**src/rtl/alu_pkg.sv**
```systemverilog
// Shared constants and operation encodings
// for the stage-2 ALU execute slice.
package alu_pkg;

    localparam int WIDTH_DEF   = 32;
    localparam int SHAMT_W_DEF = 5;

    localparam logic [2:0] SHIFT_REG   = 3'b000;
    localparam logic [2:0] ARITH_LOGIC = 3'b001;
    localparam logic [2:0] MEM_READ    = 3'b101;
    localparam logic [2:0] MEM_WRITE   = 3'b100;

    typedef enum logic [2:0] {
        OP_ADD  = 3'b000,
        OP_HADD = 3'b001,
        OP_SUB  = 3'b010,
        OP_NOT  = 3'b011,
        OP_AND  = 3'b100,
        OP_OR   = 3'b101,
        OP_XOR  = 3'b110,
        OP_LHG  = 3'b111
    } arith_op_e;

    typedef enum logic [2:0] {
        LD_BYTE  = 3'b000,
        LD_BYTEU = 3'b001,
        LD_HALF  = 3'b010,
        LD_HALFU = 3'b011,
        LD_WORD  = 3'b100
    } load_op_e;

    typedef enum logic [1:0] {
        SH_LEFT0 = 2'b00,
        SH_LEFT1 = 2'b01,
        SH_RLOG  = 2'b10,
        SH_RART  = 2'b11
    } shift_op_e;

endpackage

```
**src/rtl/stage2_alu_execute_if.sv**
```systemverilog
// Operand/result bundle between operand-prep
// stage, the ALU stage and writeback.
interface stage2_alu_execute_if
    import alu_pkg::*;
#(
    parameter int WIDTH   = WIDTH_DEF,
    parameter int SHAMT_W = SHAMT_W_DEF
);
    logic               enable_arith;
    logic               enable_shift;
    logic [WIDTH-1:0]   aluin1;
    logic [WIDTH-1:0]   aluin2;
    logic [2:0]         operation;
    logic [2:0]         opselect;
    logic [SHAMT_W-1:0] shift_number;
    logic [WIDTH-1:0]   aluout;
    logic               carry;
    logic               overflow;
    logic               result_valid;

    modport master (
        output enable_arith, enable_shift,
        output aluin1, aluin2,
        output operation, opselect, shift_number,
        input  aluout, carry, overflow, result_valid
    );

    modport slave (
        input  enable_arith, enable_shift,
        input  aluin1, aluin2,
        input  operation, opselect, shift_number,
        output aluout, carry, overflow, result_valid
    );
endinterface

```
**src/rtl/alu_shifter.sv**
```systemverilog
// Combinational barrel shifter: left, logical
// right and arithmetic right.
module alu_shifter
    import alu_pkg::*;
#(
    parameter int WIDTH   = WIDTH_DEF,
    parameter int SHAMT_W = SHAMT_W_DEF
) (
    input  logic [WIDTH-1:0]   a,
    input  logic [SHAMT_W-1:0] shift_number,
    input  logic [1:0]         shift_op,
    output logic [WIDTH-1:0]   y
);
    always_comb begin
        y = a;
        unique case (shift_op_e'(shift_op))
            SH_LEFT0,
            SH_LEFT1: y = a << shift_number;
            SH_RLOG:  y = a >> shift_number;
            SH_RART:  y = WIDTH'($signed(a) >>> shift_number);
            default:  y = a;
        endcase
    end
endmodule

```
**src/rtl/stage2_alu_execute.sv**
```systemverilog
// Registered ALU stage: arith/logic, load
// formatting and shifts with carry/overflow.
module stage2_alu_execute
    import alu_pkg::*;
#(
    parameter int WIDTH   = WIDTH_DEF,
    parameter int SHAMT_W = SHAMT_W_DEF
) (
    input logic                 clock,
    input logic                 reset,
    stage2_alu_execute_if.slave bus
);
    logic [WIDTH-1:0] a, b;
    logic [WIDTH-1:0] shift_y;
    logic [WIDTH:0]   sum, diff;
    logic [16:0]      hsum;
    logic             sel_arith, sel_mem, sel_shift;
    logic [WIDTH-1:0] arith_y, load_y;
    logic             arith_c, arith_o;

    assign a = bus.aluin1;
    assign b = bus.aluin2;

    assign sel_arith = bus.enable_arith
                    && bus.opselect == ARITH_LOGIC;
    assign sel_mem   = bus.enable_arith
                    && bus.opselect == MEM_READ;
    // Shift codes 1xx are reserved and behave as no-op
    assign sel_shift = bus.enable_shift
                    && bus.opselect == SHIFT_REG
                    && !bus.operation[2];

    assign sum  = {1'b0, a} + {1'b0, b};
    assign diff = {1'b0, a} - {1'b0, b};
    assign hsum = {1'b0, a[15:0]} + {1'b0, b[15:0]};

    alu_shifter #(
        .WIDTH   (WIDTH),
        .SHAMT_W (SHAMT_W)
    ) u_shifter (
        .a            (a),
        .shift_number (bus.shift_number),
        .shift_op     (bus.operation[1:0]),
        .y            (shift_y)
    );

    always_comb begin
        arith_y = '0;
        arith_c = 1'b0;
        arith_o = 1'b0;
        unique case (arith_op_e'(bus.operation))
            OP_ADD: begin
                arith_y = sum[WIDTH-1:0];
                arith_c = sum[WIDTH];
                arith_o = (a[WIDTH-1] == b[WIDTH-1])
                       && (sum[WIDTH-1] != a[WIDTH-1]);
            end
            OP_HADD: begin
                arith_y = {{(WIDTH-16){hsum[15]}},
                           hsum[15:0]};
                arith_c = hsum[16];
                arith_o = (a[15] == b[15])
                       && (hsum[15] != a[15]);
            end
            OP_SUB: begin
                arith_y = diff[WIDTH-1:0];
                arith_c = diff[WIDTH];
                arith_o = (a[WIDTH-1] != b[WIDTH-1])
                       && (diff[WIDTH-1] != a[WIDTH-1]);
            end
            OP_NOT: arith_y = ~b;
            OP_AND: arith_y = a & b;
            OP_OR:  arith_y = a | b;
            OP_XOR: arith_y = a ^ b;
            OP_LHG: arith_y = {b[15:0],
                               {(WIDTH-16){1'b0}}};
            default: arith_y = '0;
        endcase
    end

    always_comb begin
        load_y = b;
        case (load_op_e'(bus.operation))
            LD_BYTE:  load_y = {{(WIDTH-8){b[7]}}, b[7:0]};
            LD_BYTEU: load_y = {{(WIDTH-8){1'b0}}, b[7:0]};
            LD_HALF:  load_y = {{(WIDTH-16){b[15]}}, b[15:0]};
            LD_HALFU: load_y = {{(WIDTH-16){1'b0}}, b[15:0]};
            default:  load_y = b;
        endcase
    end

    always_ff @(posedge clock) begin
        if (reset) begin
            bus.aluout       <= '0;
            bus.carry        <= 1'b0;
            bus.overflow     <= 1'b0;
            bus.result_valid <= 1'b0;
        end else begin
            bus.result_valid <= 1'b0;
            if (sel_arith) begin
                bus.aluout       <= arith_y;
                bus.carry        <= arith_c;
                bus.overflow     <= arith_o;
                bus.result_valid <= 1'b1;
            end else if (sel_mem) begin
                bus.aluout       <= load_y;
                bus.carry        <= 1'b0;
                bus.overflow     <= 1'b0;
                bus.result_valid <= 1'b1;
            end else if (sel_shift) begin
                bus.aluout       <= shift_y;
                bus.result_valid <= 1'b1;
            end
        end
    end
endmodule

```
**src/flat_wrapper.sv**
```systemverilog
// flat-port wrapper written by rule: the top's interface ports become plain ports
module stage2_alu_execute_flat import alu_pkg::*;
#(
    parameter int WIDTH   = WIDTH_DEF,
    parameter int SHAMT_W = SHAMT_W_DEF
)
  (clock, reset, bus_enable_arith, bus_enable_shift, bus_aluin1, bus_aluin2, bus_operation, bus_opselect, bus_shift_number, bus_aluout, bus_carry, bus_overflow, bus_result_valid);
  stage2_alu_execute_if #(.WIDTH(WIDTH), .SHAMT_W(SHAMT_W)) bus_i ();
  input logic clock;
  input logic reset;
  input wire logic [$bits(bus_i.enable_arith)-1:0] bus_enable_arith;
  input wire logic [$bits(bus_i.enable_shift)-1:0] bus_enable_shift;
  input wire logic [$bits(bus_i.aluin1)-1:0] bus_aluin1;
  input wire logic [$bits(bus_i.aluin2)-1:0] bus_aluin2;
  input wire logic [$bits(bus_i.operation)-1:0] bus_operation;
  input wire logic [$bits(bus_i.opselect)-1:0] bus_opselect;
  input wire logic [$bits(bus_i.shift_number)-1:0] bus_shift_number;
  output wire logic [$bits(bus_i.aluout)-1:0] bus_aluout;
  output wire logic [$bits(bus_i.carry)-1:0] bus_carry;
  output wire logic [$bits(bus_i.overflow)-1:0] bus_overflow;
  output wire logic [$bits(bus_i.result_valid)-1:0] bus_result_valid;
  assign bus_i.enable_arith = bus_enable_arith;
  assign bus_i.enable_shift = bus_enable_shift;
  assign bus_i.aluin1 = bus_aluin1;
  assign bus_i.aluin2 = bus_aluin2;
  assign bus_i.operation = bus_operation;
  assign bus_i.opselect = bus_opselect;
  assign bus_i.shift_number = bus_shift_number;
  assign bus_aluout = bus_i.aluout;
  assign bus_carry = bus_i.carry;
  assign bus_overflow = bus_i.overflow;
  assign bus_result_valid = bus_i.result_valid;
  stage2_alu_execute #(.WIDTH(WIDTH), .SHAMT_W(SHAMT_W)) u_core (.clock(clock), .reset(reset), .bus(bus_i));
endmodule
```
**config.mk**
```make
export PLATFORM = asap7
export DESIGN_NAME = stage2_alu_execute_flat
export DESIGN_NICKNAME = d
export VERILOG_FILES = /design/src/rtl/alu_pkg.sv /design/src/rtl/stage2_alu_execute_if.sv /design/src/rtl/alu_shifter.sv /design/src/rtl/stage2_alu_execute.sv /design/src/flat_wrapper.sv
export SDC_FILE = /design/constraint.sdc
export NUM_CORES = 1
export LEC_CHECK = 0
export BUFFER_PORTS_ARGS = -buffer_cell BUFx2_ASAP7_75t_R
export CORE_MARGIN = 1
export CORE_UTILIZATION = 40
export CORNER = WC
export CTS_CLUSTER_DIAMETER = 8
export DETAILED_ROUTE_END_ITERATION = 8
export SLEW_MARGIN = 20
export SYNTH_ARGS = -nofsm -noshare
export SYNTH_HDL_FRONTEND = slang
export SYNTH_SLANG_ARGS = --single-unit
```
**constraint.sdc**
```tcl
# times in ps, capacitances in fF
create_clock -name clock -period 1740 [get_ports clock]
set_input_delay 174 -clock clock [delete_from_list [all_inputs] [get_ports clock]]
set_output_delay 174 -clock clock [all_outputs]
set_load 2 [all_outputs]
```
**asap7_excerpts/config.mk**
```make
# Some lines of asap7/config.mk
# A value set with ?= is a default, which the design's own settings replace.
export DONT_USE_CELLS          = *x1p*_ASAP7* *xp*_ASAP7*
export DONT_USE_CELLS          += SDF* ICG*
export MIN_ROUTING_LAYER       ?= M2
export MIN_CLK_ROUTING_LAYER   ?= M4
export MAX_ROUTING_LAYER       ?= M7
```
**asap7_excerpts/tech.lef**
```lef
# Some lines of asap7/lef/asap7_tech_1x_201209.lef
LAYER M2
  TYPE ROUTING ;
  DIRECTION HORIZONTAL ;
  WIDTH 0.018 ;
  PITCH 0.045 0.036 ;
END M2
LAYER M3
  TYPE ROUTING ;
  DIRECTION VERTICAL ;
  PITCH 0.036 ;
  WIDTH 0.018 ;
END M3
LAYER M4
  TYPE ROUTING ;
  DIRECTION HORIZONTAL ;
  PITCH 0.048 ;
  WIDTH 0.024 ;
END M4
LAYER M5
  TYPE ROUTING ;
  DIRECTION VERTICAL ;
  PITCH 0.048 ;
  WIDTH 0.024 ;
END M5
LAYER M6
  TYPE ROUTING ;
  DIRECTION HORIZONTAL ;
  PITCH 0.064 ;
  WIDTH 0.032 ;
END M6
LAYER M7
  TYPE ROUTING ;
  DIRECTION VERTICAL ;
  PITCH 0.064 ;
  WIDTH 0.032 ;
  TYPE ROUTING ;
  DIRECTION VERTICAL ;
END M7
# Some lines of asap7/lef/asap7sc7p5t_28_R_1x_220121a.lef
SITE asap7sc7p5t
  CLASS CORE ;
  SIZE 0.054 BY 0.270 ;
END asap7sc7p5t
```
**asap7_excerpts/setRC.tcl**
```tcl
# Some lines of asap7/setRC.tcl
# Resistance in kohm and capacitance in fF, per um of wire. Final timing uses extracted values instead.
set_layer_rc -layer M2 -resistance 4.62311E-02 -capacitance 1.84542E-01
set_layer_rc -layer M3 -resistance 3.63251E-02 -capacitance 1.53955E-01
set_layer_rc -layer M4 -resistance 2.03083E-02 -capacitance 1.89434E-01
set_layer_rc -layer M5 -resistance 1.93005E-02 -capacitance 1.71593E-01
set_layer_rc -layer M6 -resistance 1.18619E-02 -capacitance 1.76146E-01
set_layer_rc -layer M7 -resistance 1.25311E-02 -capacitance 1.47030E-01
set_wire_rc -signal -resistance 3.23151E-02 -capacitance 1.73323E-01
set_wire_rc -clock -resistance 5.13971E-02 -capacitance 1.44549E-01
```
**asap7_excerpts/cells.lib**
```liberty
/* Excerpt of the cell library that the flow read, with its values unchanged. Cells: for some kinds
   of gate, the type with the most total area after synthesis of run 1. Some cells of the worst
   setup path after synthesis of run 1 are included. Some of that path's arcs have their delay
   table, in full. Where several tables fit an arc's edges, the slowest sets its delay; tables that
   set no delay on this path are left out. Further tables are examples, with their first few index
   points only. All files have the units and conditions of the first. Everything else is left out.
   */
/* asap7/lib/NLDM/asap7sc7p5t_AO_RVT_SS_nldm_211120.lib.gz */
library (asap7sc7p5t_AO_RVT_SS_nldm_211120) {
  delay_model : table_lookup;
  capacitive_load_unit (1,ff);
  leakage_power_unit : "1pW";
  time_unit : "1ps";
  voltage_unit : "1V";
  nom_temperature : 100;
  nom_voltage : 0.63;
  operating_conditions (PVT_0P63V_100C) {
    process : 1;
    temperature : 100;
    voltage : 0.63;
  }
  lu_table_template (delay_template_7x7_x1) {
    variable_1 : input_net_transition;
    variable_2 : total_output_net_capacitance;
  }
  power_lut_template (power_template_7x7_x1) {
    variable_1 : input_transition_time;
    variable_2 : total_output_net_capacitance;
  }
  cell (AO21x1_ASAP7_75t_R) {
    area : 0.08748;
    leakage_power () {
      value : 1595.57;
    }
    pin (Y) {
      direction : output;
      function : "(A1 * A2) + (B)";
      internal_power () {
        related_pin : "B";
        when : "(!A1 * !A2)";
        rise_power (power_template_7x7_x1) {
          index_1 ("5, 10, 20");
          index_2 ("0.72, 1.44, 2.88");
          values ( \
            "0.0825674, 0.085276, 0.087346", \
            "0.0801757, 0.0829891, 0.0852547", \
            "0.0757783, 0.0782676, 0.0810863" \
          );
        }
      }
    }
    pin (A1) {
      direction : input;
      capacitance : 0.514506;
      rise_capacitance : 0.514506;
      fall_capacitance : 0.50706;
    }
    pin (A2) {
      direction : input;
      capacitance : 0.528252;
      rise_capacitance : 0.528014;
      fall_capacitance : 0.528252;
    }
    pin (B) {
      direction : input;
      capacitance : 0.529141;
      rise_capacitance : 0.525341;
      fall_capacitance : 0.529141;
    }
  }
  cell (AO222x2_ASAP7_75t_R) {
    area : 0.17496;
    pin (Y) {
      direction : output;
      function : "(A1 * A2) + (B1 * B2) + (C1 * C2)";
      timing () {
        related_pin : "A2";
        timing_sense : positive_unate;
        timing_type : combinational;
        when : "(A1 * B1 * !B2 * C1 * !C2)";
        cell_fall (delay_template_7x7_x1) {
          index_1 ("5, 10, 20, 40, 80, 160, 320");
          index_2 ("1.44, 2.88, 5.76, 11.52, 23.04, 46.08, 92.16");
          values ( \
            "65.9903, 72.918, 83.729, 101.058, 131.341, 188.233, 300.268", \
            "67.3781, 74.3243, 85.1038, 102.481, 132.746, 189.61, 301.667", \
            "69.723, 76.6541, 87.4398, 104.843, 135.102, 192.011, 304.056", \
            "73.5841, 80.5168, 91.2955, 108.741, 139.033, 195.914, 307.955", \
            "80.8509, 87.7785, 98.4951, 115.916, 146.166, 203.046, 315.076", \
            "92.0517, 99.3286, 110.483, 128.216, 158.727, 215.729, 327.742", \
            "108.835, 116.576, 128.397, 146.956, 178.186, 235.357, 347.574" \
          );
        }
      }
    }
    pin (A1) {
      direction : input;
      capacitance : 0.505873;
      rise_capacitance : 0.501948;
      fall_capacitance : 0.505873;
    }
    pin (A2) {
      direction : input;
      capacitance : 0.476042;
      rise_capacitance : 0.476042;
      fall_capacitance : 0.475;
    }
    pin (B1) {
      direction : input;
      capacitance : 0.502801;
      rise_capacitance : 0.49837;
      fall_capacitance : 0.502801;
    }
    pin (B2) {
      direction : input;
      capacitance : 0.460242;
      rise_capacitance : 0.460242;
      fall_capacitance : 0.458465;
    }
    pin (C1) {
      direction : input;
      capacitance : 0.547447;
      rise_capacitance : 0.547447;
      fall_capacitance : 0.546457;
    }
    pin (C2) {
      direction : input;
      capacitance : 0.504078;
      rise_capacitance : 0.504078;
      fall_capacitance : 0.498613;
    }
  }
}
/* asap7/lib/NLDM/asap7sc7p5t_INVBUF_RVT_SS_nldm_220122.lib.gz */
library (asap7sc7p5t_INVBUF_RVT_SS_nldm_211120) {
  cell (BUFx2_ASAP7_75t_R) {
    area : 0.0729;
    leakage_power () {
      value : 1885.9;
    }
    pin (Y) {
      direction : output;
      function : "A";
    }
    pin (A) {
      direction : input;
      capacitance : 0.5065;
      rise_capacitance : 0.5065;
      fall_capacitance : 0.506375;
    }
  }
}
/* asap7/lib/NLDM/asap7sc7p5t_OA_RVT_SS_nldm_211120.lib.gz */
library (asap7sc7p5t_OA_RVT_SS_nldm_211120) {
  cell (OA211x2_ASAP7_75t_R) {
    area : 0.11664;
    leakage_power () {
      value : 2244.72;
    }
    pin (Y) {
      direction : output;
      function : "(A1 * B * C) + (A2 * B * C)";
    }
    pin (A1) {
      direction : input;
      capacitance : 0.452518;
      rise_capacitance : 0.450054;
      fall_capacitance : 0.452518;
    }
    pin (A2) {
      direction : input;
      capacitance : 0.481403;
      rise_capacitance : 0.481403;
      fall_capacitance : 0.480953;
    }
    pin (B) {
      direction : input;
      capacitance : 0.364942;
      rise_capacitance : 0.364942;
      fall_capacitance : 0.359935;
    }
    pin (C) {
      direction : input;
      capacitance : 0.375156;
      rise_capacitance : 0.375156;
      fall_capacitance : 0.368269;
    }
  }
}
/* asap7/lib/NLDM/asap7sc7p5t_SIMPLE_RVT_SS_nldm_211120.lib.gz */
library (asap7sc7p5t_SIMPLE_RVT_SS_nldm_211120) {
  lu_table_template (delay_template_7x7_x1) {
    variable_1 : input_net_transition;
    variable_2 : total_output_net_capacitance;
  }
  cell (AND2x2_ASAP7_75t_R) {
    area : 0.08748;
    leakage_power () {
      value : 2258.46;
    }
    pin (Y) {
      direction : output;
      function : "(A * B)";
    }
    pin (A) {
      direction : input;
      capacitance : 0.447496;
      rise_capacitance : 0.447496;
      fall_capacitance : 0.437154;
    }
    pin (B) {
      direction : input;
      capacitance : 0.490388;
      rise_capacitance : 0.489888;
      fall_capacitance : 0.490388;
    }
  }
  cell (FAx1_ASAP7_75t_R) {
    area : 0.20412;
    pin (CON) {
      direction : output;
      function : "(!A * !B) + (!A * !CI) + (!B * !CI)";
      timing () {
        related_pin : "CI";
        timing_sense : negative_unate;
        timing_type : combinational;
        when : "(!A * B)";
        cell_rise (delay_template_7x7_x1) {
          index_1 ("5, 10, 20, 40, 80, 160, 320");
          index_2 ("0.72, 1.44, 2.88, 5.76, 11.52, 23.04, 46.08");
          values ( \
            "27.9516, 37.3704, 55.892, 92.704, 166.124, 312.832, 606.115", \
            "29.31, 38.8267, 57.3897, 94.336, 167.778, 314.371, 607.774", \
            "32.0129, 41.5366, 60.1928, 97.097, 170.549, 317.345, 610.632", \
            "38.159, 47.5405, 66.3862, 103.154, 176.615, 323.43, 616.578", \
            "48.9991, 60.1423, 78.7871, 115.905, 189.378, 335.944, 628.896", \
            "62.8874, 77.562, 102.234, 142.413, 215.432, 362.049, 653.64", \
            "81.2644, 100.136, 133.055, 185.991, 268.186, 413.807, 706.208" \
          );
        }
      }
    }
    pin (SN) {
      direction : output;
      function : "(A * B * !CI) + (A * !B * CI) + (!A * B * CI) + (!A * !B * !CI)";
    }
    pin (A) {
      direction : input;
      capacitance : 1.68142;
      rise_capacitance : 1.68142;
      fall_capacitance : 1.67812;
    }
    pin (B) {
      direction : input;
      capacitance : 1.83977;
      rise_capacitance : 1.83875;
      fall_capacitance : 1.83977;
    }
    pin (CI) {
      direction : input;
      capacitance : 1.3961;
      rise_capacitance : 1.3915;
      fall_capacitance : 1.3961;
    }
  }
  cell (XNOR2x2_ASAP7_75t_R) {
    area : 0.16038;
    leakage_power () {
      value : 3279.96;
    }
    pin (Y) {
      direction : output;
      function : "(A * B) + (!A * !B)";
    }
    pin (A) {
      direction : input;
      capacitance : 0.902191;
      rise_capacitance : 0.901377;
      fall_capacitance : 0.902191;
    }
    pin (B) {
      direction : input;
      capacitance : 0.858791;
      rise_capacitance : 0.858791;
      fall_capacitance : 0.773648;
    }
  }
}
```
Cells and area after synthesis of run 1, for the excerpt's cell types:

Instances and area
* AO21x1: number 241, area of all instances 21.083 sq um
* OA211x2: number 141, area of all instances 16.446 sq um
* AND2x2: number 137, area of all instances 11.985 sq um
* BUFx2: number 147, area of all instances 10.716 sq um
* XNOR2x2: number 64, area of all instances 10.264 sq um
* AO222x2: number 6, area of all instances 1.050 sq um
* FAx1: number 2, area of all instances 0.408 sq um
* types not in the excerpt (46): number 1029, area of all instances 114.380 sq um
* all cells: number 1767, area of all instances 186.332 sq um

Worst setup path after synthesis of run 1, arc by arc:

Ideal clock, no wire load.

* path kind: input to register
* input arrival: 174.0 ps

Arc by arc
* BUFx6f: arc A->Y, transitions fall->fall, input slew 0.0 ps, output load 5.50 fF, arc delay 24.7 ps, arrival at the output 198.7 ps
* AND2x2: arc A->Y, transitions fall->fall, input slew 16.6 ps, output load 1.40 fF, arc delay 33.6 ps, arrival at the output 232.2 ps
* FAx1: arc CI->CON, transitions fall->rise, input slew 15.3 ps, output load 1.48 fF, arc delay 40.8 ps, arrival at the output 273.0 ps
* INVx1: arc A->Y, transitions rise->fall, input slew 74.1 ps, output load 0.88 fF, arc delay 25.0 ps, arrival at the output 298.0 ps
* MAJx2: arc C->Y, transitions fall->fall, input slew 26.4 ps, output load 1.02 fF, arc delay 45.7 ps, arrival at the output 343.7 ps
* OA211x2: arc A2->Y, transitions fall->fall, input slew 17.0 ps, output load 1.00 fF, arc delay 49.8 ps, arrival at the output 393.6 ps
* OR2x2: arc B->Y, transitions fall->fall, input slew 22.2 ps, output load 1.04 fF, arc delay 38.0 ps, arrival at the output 431.6 ps
* AO21x1: arc A1->Y, transitions fall->fall, input slew 15.6 ps, output load 2.89 fF, arc delay 45.3 ps, arrival at the output 476.9 ps
* AO21x1: arc A2->Y, transitions fall->fall, input slew 35.8 ps, output load 2.82 fF, arc delay 49.4 ps, arrival at the output 526.3 ps
* XNOR2x1: arc B->Y, transitions fall->fall, input slew 35.1 ps, output load 0.48 fF, arc delay 34.8 ps, arrival at the output 561.1 ps
* AO222x2: arc A2->Y, transitions fall->fall, input slew 19.0 ps, output load 0.47 fF, arc delay 64.8 ps, arrival at the output 625.9 ps
* OR2x2: arc A->Y, transitions fall->fall, input slew 20.1 ps, output load 0.38 fF, arc delay 35.6 ps, arrival at the output 661.5 ps
* AO32x1: arc A2->Y, transitions fall->fall, input slew 12.4 ps, output load 0.51 fF, arc delay 42.3 ps, arrival at the output 703.8 ps
* BUFx2: arc A->Y, transitions fall->fall, input slew 16.6 ps, output load 0.52 fF, arc delay 28.8 ps, arrival at the output 732.5 ps

* arrival: 732.5 ps
* data required time: 1731.5 ps
* slack: 999.0 ps

==> reports/qor.csv, run 1 <==
metric,value,unit
# hold bufs at CTS,0,
CP Class,in2reg,
worst-path maximum fanout,48,
Inserted Clock Buffers,5,
# resized after CTS,0,
Die ar.,556,um2
class of the worst hold path,reg2reg,
remaining global-route overflow,0,
Rows,79,
ant diodes,0,
CTS tree,built,
Relative slew margins,23.7,%
number of port buffers,113,
Final HPWL DP,5390,um
Syn Inst Count,1767,
main flop type after synthesis,DFFHQNx1,
vias in the first global route,14939,
"Avg Cell Area, Syn",0.105,um2
latest clock arrival within the worst-skew pair,67,ps
post-layout util,40.8,%
final hold viol count,0,
DR vias/cell,9.80,
Clock Tree Root,BUFx8,
Post CTS Setup Buffer Count,0,
I/O pin count,114,
Fillers,2459,
Die Y,23.6,um
"Cell Area, Synth",186,um2
pin slew with the least headroom to its limit,244,ps
post-synth net total,1848,
status,"complete, no violations",
clk slew on worst S/H paths,24,ps
sequential share of the synthesized area,5.48,%
Worst VDD drop,849,uV
power per cell area,803,mW/mm2
final period demand of the worst path,864,ps
fin nets,1800,
synth top area cells,"AO21x1 (11%), OA211x2 (8.8%), OA21x2 (7.3%)",
DR DRC count,0,
# clock sinks,35,
DRT Wirelength,6800,um
Synth Register Bits,35,
largest net degree at the start of global routing,106,
P&R area growth vs syn,0.587,%
per-cell routed wire length,3.62,um
setup TNS,0,ps
top post-synthesis cells by count,"AO21x1 (241), BUFx2 (147), OA211x2 (141)",
"Warnings, synthesis",1,
fraction of layout cells with a size suffix above 1,47.3,%
post-synth top area cell,AO21x1,
CP arrival,906,ps
fin crit share,49.6,%
Setup crit end kind,flop,
RSZ-0062 raised after global routing,false,
TritonRoute pass-1 iters,4,
"Req. time, crit path",1783,ps
Yosys top cell area share,11.3,%
Max Cap Viol,0,
H-tree levels,2,
Post-Route Skew,0,ps
Yosys cell types,53,
Slew Limit Fails,0,
via count,18400,
first-pass GRT wire length,9520,um
Core Box Area,460,um2
final setup vio count,0,
die width,23.6,um
RePlAce Congestion,0.692,
CTS Buffer Depth,2,
Max Fclk,1160,MHz
Routed Antenna Nets,0,
"count leader, synth",AO21x1,
DR iter-0 viols,525,
P_leak,2080,nW
CP Launch Type,primary input,
asr flop ratio synth,0,%
Starting Density,40.5,%
gr usage total,13.9,%
[worst max-delay path, cell delays in order]
cell and delay [ps]:
BUFx5 44, BUFx16f 50, BUFx16f 46, BUFx2 124, NAND2x1 47, OA211x2 73, OA21x2 40, AO21x1 41
AND2x2 35, AO21x1 33, OA211x2 48, OR3x1 45, OA211x2 55, AOI221x1 23
[flip-flops by register name, summed over array words and instances (netlist names)]
signal	flops
u_core.bus.overflow	1
u_core.bus.carry	1
u_core.bus.aluout	32
u_core.bus.result_valid	1
[placed cells by master (no fill, tap or decap), drive strengths merged, types with 7 or more instances in the layout]
cell type  count
NOR2          47
OAI21         38
OA222          7
XNOR2         68
XOR2          33
BUF          140
OA211        141
OA21         134
OR4           14
DFFHQN        35
AOI21         25
AND2         138
OAI22         13
OR3           75
AND4          17
AO31          11
AND3          47
AO221         54
MAJ           73
OR2           38
AOI211        12
INV          124
NAND2        113
AO21         241
AO32          39
[through the flow]
stage / power, mW / setup slack [ps] / hold WS [ps] / area (um2) / instances
after floorplan: 0.116 / 999 / 74.3 / 186 / 1767
after global placement: 0.130 / 827 / 77.2 / 186 / 1868
after detailed placement: 0.131 / 816 / 78.0 / 186 / 1868
after CTS: 0.148 / 889 / 78.4 / 187 / 1876
after global routing: 0.154 / 865 / 81.5 / 187 / 1878
final: 0.150 / 876 / 77.7 / 187 / 1878
[report_power, final]
group	switching [mW]	leakage [nW]	internal, mW
Combinational	0.0577	1970	0.0525
Clock	0.00753	23.6	0.0100
Sequential	0.000377	91.5	0.0203
Total	0.0656	2080	0.0828
[final cells by class]
cell class	count	area [um2]	area share [%]
repair buffers	134	10.4	5.52
clock buffers	6	1.08	0.576
clock inverters	2	0.175	0.0933
well taps	158	4.61	2.46
inverters	122	5.38	2.87
multi-input cells	1421	156	83.0
flip-flops and latches	35	10.2	5.45
[logic make-up (layout without fill, tap and decap cells)]
group           count (synthesis)  after routing  share of synthesized area (%)
compound gates                749            749                           45.5
xor+xnor                      101            101                           8.72
fa+ha+maj                      75             75                           5.36
buf+inv                       311            264                           11.0
flops                          35             35                           5.48
simple gates                  496            496                           23.9
[routing by layer]
metal / up-vias / wire length, um / track usage (%)
M6: 0 / 2 / 0
M2: 10006 / 2320 / 32.5
M7: - / 0 / 0
M5: 6 / 212 / 2.59
M3: 1849 / 3080 / 26.7
M4: 196 / 1190 / 6.07
M1: 6343 / - / -
[worst paths after layout]
| check | cells after the start | from | slack (ps) | endpoint |
|---|---|---|---|---|
| worst min register to register | 1 | u_core.bus.aluout[24] | 78 | u_core.bus.aluout[24] |
| worst max register to register | 3 | u_core.bus.aluout[18] | 1543 | u_core.bus.aluout[18] |
| worst max-delay path | 14 | bus_shift_number[0] | 876 | u_core.bus.aluout[13] |
| worst min-delay path | 1 | u_core.bus.aluout[24] | 78 | u_core.bus.aluout[24] |
(Power assumes the default switching activity.)
==> inputs of run 2 (changes only) <==
clock period = 802 ps   (was 1740 ps; I/O delays follow)
==> reports/qor.csv, run 2 (synthesis gave the netlist of run 1 again) <==
metric,value,unit,change
Final HPWL DP,5510,um,was 5390 um
post-layout util,41.2,%,was 40.8%
Clk pwr share,12.0,%,was 11.7%
P_leak,2110,nW,was 2080 nW
# hold bufs at CTS,0,,unchanged
DP Area,188,um2,was 186 um2
CTS tree,built,,unchanged
via count,18503,,"was 18,400"
final period demand of the worst path,635,ps,
remaining global-route overflow,0,,unchanged
CP Launch Type,primary input,,unchanged
crit-path most repeated cell,OA21x2,,was OA211x2
CP Class,in2reg,,unchanged
# resized after CTS,0,,unchanged
"commonest non-fill, non-tap cell in the layout",AO21x1,,unchanged
Post CTS Setup Buffer Count,0,,unchanged
Worst VDD drop,1480,uV,was 849 uV
Rows,79,,unchanged
CP max stage delay,61,ps,was 124 ps
Crit-path slowest cell,OA211x2,,was BUFx2
setup TNS,0,ps,unchanged
Max Cap Viol,0,,unchanged
# clock sinks,35,,unchanged
Max Fclk,1580,MHz,
sequential share of power,13.8,%,about the same
cell-internal power,0.180,mW,was 0.0828 mW
Comb pwr share,74.2,%,was 74.5%
Clock Tree Root,BUFx8,,unchanged
Slew Limit Fails,0,,unchanged
ant diodes,0,,unchanged
post-route cell area,189,um2,was 187 um2
I/O pin count,114,,unchanged
Starting Density,40.5,%,unchanged
WP buf/inv,2,,was 4
most frequent cells in the layout,"AO21x1 (241), BUFx2 (145), OA211x2 (141)",,"was AO21x1 (241), OA211x2 (141), AND2x2 (137)"
worst-path maximum fanout,8,,was 48
vias in the first global route,15067,,"was 14,939"
DRT Wirelength,6850,um,was 6800 um
pin slew with the least headroom to its limit,236,ps,was 244 ps
TritonRoute pass-1 iters,6,,was 4
power per cell area,1720,mW/mm2,was 803 mW/mm2
fin crit share,79.1,%,
"CP delay by family, top",compound AO/OA/AOI/OAI gates,,unchanged
"Req. time, crit path",869,ps,was 1783 ps
worst slack on hold paths,53.9,ps,was 77.7 ps
final setup vio count,0,,unchanged
final hold viol count,0,,unchanged
Psw,0.143,mW,was 0.0656 mW
max reg flops,32,,unchanged
Inserted Clock Buffers,5,,unchanged
H-tree levels,2,,unchanged
Post-Route Skew,0,ps,unchanged
class of the worst hold path,in2reg,,was reg2reg
per-cell routed wire length,3.60,um,was 3.62 um
P&R area growth vs syn,1.58,%,was 0.587%
Setup crit end kind,flop,,unchanged
Routed Antenna Nets,0,,unchanged
first-pass GRT wire length,9560,um,was 9520 um
DR DRC count,0,,unchanged
Net Sw Frac,44.0,%,was 43.6%
Biggest register,u_core.bus.aluout,,unchanged
DRT M2 WL,2330,um,was 2320 um
RePlAce Congestion,0.692,,about the same
CP arrival,701,ps,was 906 ps
gr usage total,13.9,%,about the same
fin nets,1826,,"was 1,800"
clk slew on worst S/H paths,25,ps,was 24 ps
largest net degree at the start of global routing,73,,was 106
Relative slew margins,26.2,%,was 23.7%
DR vias/cell,9.72,,was 9.80
number of port buffers,113,,unchanged
CTS Buffer Depth,2,,unchanged
die width,23.6,um,unchanged
Die ar.,556,um2,unchanged
Die Y,23.6,um,unchanged
latest clock arrival within the worst-skew pair,69,ps,was 67 ps
M3 Wirelength,3180,um,was 3080 um
RSZ-0062 raised after global routing,false,,unchanged
M4 Routed Length,1120,um,was 1190 um
DR iter-0 viols,611,,was 525
crit path cell chain,"BUFx2, INVx1, AND2x2, FAx1, MAJx2, OA211x2, OA21x2, OR3x1, AOI21x1, OA21x2, XNOR2x2, AO221x1, AO32x1",,"was BUFx5, BUFx16f, BUFx16f, BUFx2, NAND2x1, OA211x2, OA21x2, AO21x1, AND2x2, AO21x1, OA211x2, OR3x1, OA211x2, AOI221x1"
Core Box Area,460,um2,unchanged
fraction of layout cells with a size suffix above 1,48.1,%,was 47.3%
status,"complete, no violations",,unchanged
[run 2: cell types whose count changed in the layout (fill, tap and decap cells not counted)]
cell / change
BUFx16f: -2
BUFx2: +17
BUFx3: +4
BUFx5: +4
BUFx6f: +3
[run 2: worst paths after layout]
check	start	endpoint	slack (ps)	cells after the start
setup / recovery	bus_aluin1[0]	u_core.bus.aluout[20]	167	13
hold / removal	reset	u_core.bus.aluout[0]	54	2
setup reg to reg	u_core.bus.aluout[18]	u_core.bus.aluout[18]	597	3
hold reg to reg	u_core.bus.aluout[7]	u_core.bus.aluout[7]	77	1
[run 2: per-layer routing]
layer / up-vias / global-route usage, % / share of wire [%]
M7: - / 0 / 0
M6: 0 / 0 / 0.029
M5: 4 / 2.82 / 3.3
M4: 172 / 5.59 / 16
M3: 1890 / 27.3 / 46
M2: 10045 / 32.1 / 34
M1: 6392 / - / -
[run 2: area by class of cell]
cell class                 count  area, um2
multi-input combinational   1421        156
fill                        2370        270
clock inverter                 2      0.175
timing repair buffer         160       12.2
sequential                    35       10.2
inverter                     122       5.38
clock buffer                   6       1.08
tap                          158       4.61
[run 2: power groups by stage]
stage / logic, mW / clock network (mW) / registers, mW
6_report: 0.242 / 0.0390 / 0.0449
5_1_grt: 0.247 / 0.0396 / 0.0450
4_1_cts: 0.237 / 0.0383 / 0.0449
3_5_place_dp: 0.237 / 0 / 0.0463
3_3_place_gp: 0.236 / 0 / 0.0463
2_1_floorplan: 0.203 / 0 / 0.0462
[run 2: worst register-to-register path, stage by stage (launching register included)]
cell,delay [ps]
DFFHQNx1,75
INVx1,27
AO221x1,47
OA211x2,40
[run 2: metrics by stage]
step / power, mW / cells / worst slack [ps]
CTS: 0.320 / 1904 / 169
detailed placement: 0.283 / 1896 / 95.4
global placement: 0.282 / 1896 / 109
floorplan: 0.250 / 1767 / 155
finish: 0.326 / 1904 / 167
global route: 0.332 / 1904 / 149
==> inputs of run 3 (changes only) <==
clock period = 628 ps   (was 802 ps; I/O delays follow)
==> reports/qor.csv, run 3 (synthesis gave the netlist of run 1 again) <==
metric,value,unit,change
status,"complete, no violations",,unchanged
fin cells,2031,,"was 1,904"
WP buf/inv,3,,was 2
Clock Tree Root,BUFx8,,unchanged
Crit-path slowest cell,OA211x2,,unchanged
worst r2r src,u_core.bus.aluout[18],,unchanged
Die ar.,556,um2,unchanged
Worst VDD drop,1910,uV,was 1480 uV
latest clock arrival within the worst-skew pair,68,ps,was 69 ps
Post-Route Skew,0,ps,unchanged
fraction of layout cells with a size suffix above 1,51.6,%,was 48.1%
most frequent cells in the layout,"BUFx2 (250), AO21x1 (241), OA211x2 (141)",,"was AO21x1 (241), BUFx2 (145), OA211x2 (141)"
final setup vio count,0,,unchanged
# hold bufs at CTS,0,,unchanged
pin slew with the least headroom to its limit,235,ps,was 236 ps
remaining global-route overflow,0,,unchanged
Slew Limit Fails,0,,unchanged
Max Fclk,1760,MHz,
DP Area,198,um2,was 188 um2
per-cell routed wire length,3.45,um,was 3.60 um
max reg flops,32,,unchanged
CTS tree,built,,unchanged
# resized after CTS,0,,unchanged
CP Launch Type,primary input,,unchanged
RSZ-0062 raised after global routing,false,,unchanged
RePlAce Congestion,0.694,,was 0.692
crit path cell chain,"BUFx2, AND2x2, FAx1, INVx1, MAJx2, OA211x2, OR2x2, AO21x1, BUFx3, AO221x1, XNOR2x2, AO221x1, OA211x2",,"was BUFx2, INVx1, AND2x2, FAx1, MAJx2, OA211x2, OA21x2, OR3x1, AOI21x1, OA21x2, XNOR2x2, AO221x1, AO32x1"
"commonest non-fill, non-tap cell in the layout",BUFx2,,was AO21x1
final period demand of the worst path,570,ps,
Routed Antenna Nets,0,,unchanged
clk slew on worst S/H paths,24,ps,was 25 ps
Max Cap Viol,0,,unchanged
worst-path maximum fanout,4,,was 8
post-route cell area,199,um2,was 189 um2
CP Class,in2reg,,unchanged
power per cell area,2160,mW/mm2,was 1720 mW/mm2
DR vias/cell,9.42,,was 9.72
DR DRC count,0,,unchanged
Fillers,2427,,"was 2,370"
fin crit share,90.7,%,
largest net degree at the start of global routing,38,,was 73
class of the worst hold path,in2reg,,unchanged
vias in the first global route,15656,,"was 15,067"
ant diodes,0,,unchanged
Reg area,10.2,um2,unchanged
Starting Density,40.5,%,unchanged
fin nets,1953,,"was 1,826"
Setup crit end kind,flop,,unchanged
Multi-input gate area,156,um2,unchanged
DR iter-0 viols,652,,was 611
CP max stage delay,53,ps,was 61 ps
I/O pin count,114,,unchanged
first-pass GRT wire length,9870,um,was 9560 um
Rows,79,,unchanged
Post CTS Setup Buffer Count,0,,unchanged
H-tree levels,2,,unchanged
# clock sinks,35,,unchanged
via count,19140,,"was 18,503"
final hold viol count,0,,unchanged
TritonRoute pass-1 iters,4,,was 6
worst setup path start,bus_aluin2[0],,was bus_aluin1[0]
CTS Buffer Depth,2,,unchanged
Biggest register,u_core.bus.aluout,,unchanged
pre-CTS setup slack,-6.95,ps,was 95.4 ps
Hold Path Origin,reset,,unchanged
Relative slew margins,26.6,%,was 26.2%
Inst Count DP,2023,,"was 1,896"
"CP delay by family, top",compound AO/OA/AOI/OAI gates,,unchanged
P&R area growth vs syn,7.00,%,was 1.58%
setup TNS,0,ps,unchanged
DRT Wirelength,7010,um,was 6850 um
Inserted Clock Buffers,5,,unchanged
Core Box Area,460,um2,unchanged
CP arrival,619,ps,was 701 ps
gr usage total,14.4,%,was 13.9%
die width,23.6,um,unchanged
P_leak,2260,nW,was 2110 nW
"Req. time, crit path",677,ps,was 869 ps
Final HPWL DP,5780,um,was 5510 um
number of port buffers,113,,unchanged
Die Y,23.6,um,unchanged
Final Worst Setup Slack,58.4,ps,was 167 ps
## run 3: changes by cell type in the layout (fill, tap and decap cells not counted), sizes merged
cell	change
BUF	+128
INV	-1
## run 3: metrics by stage
stage                     util, %  hold WS (ps)  power, mW
after global routing         43.4          35.2      0.440
after CTS                    43.4          33.0      0.424
after global placement       43.1          77.0      0.374
after detailed placement     43.1          78.4      0.376
after floorplan                 -          74.3      0.318
final                        43.4          32.2      0.430
## run 3: area by class of cell
class	count	share of cell area [%]
clock buffer	7	0.600
clock inverter	1	0.0366
inverter	122	2.70
multi-input combinational	1421	78.1
sequential	35	5.12
tap	158	2.31
timing repair buffer	287	11.2
## run 3: final timing paths
path	endpoint	slack, ps	cells after the start
worst max-delay path	u_core.bus.aluout[18]	58	13
worst min-delay path	u_core.bus.aluout[0]	32	2
worst max register to register	u_core.bus.aluout[18]	430	3
worst min register to register	u_core.bus.aluout[3]	79	1
## run 3: layer usage
metal / global-route usage, % / wire (um) / vias up
M6: 0 / 10 / 4
M4: 4.87 / 1160 / 255
M3: 28.3 / 3200 / 1980
M5: 2.87 / 270 / 14
M7: 0.351 / 19 / -
M1: - / - / 6648
M2: 33.7 / 2350 / 10239
## run 3: report_power, final
group | total (mW) | switching [mW] | internal [mW]
Sequential | 0.0574 | 0.00105 | 0.0562
Combinational | 0.323 | 0.164 | 0.157
Clock | 0.0497 | 0.0205 | 0.0292
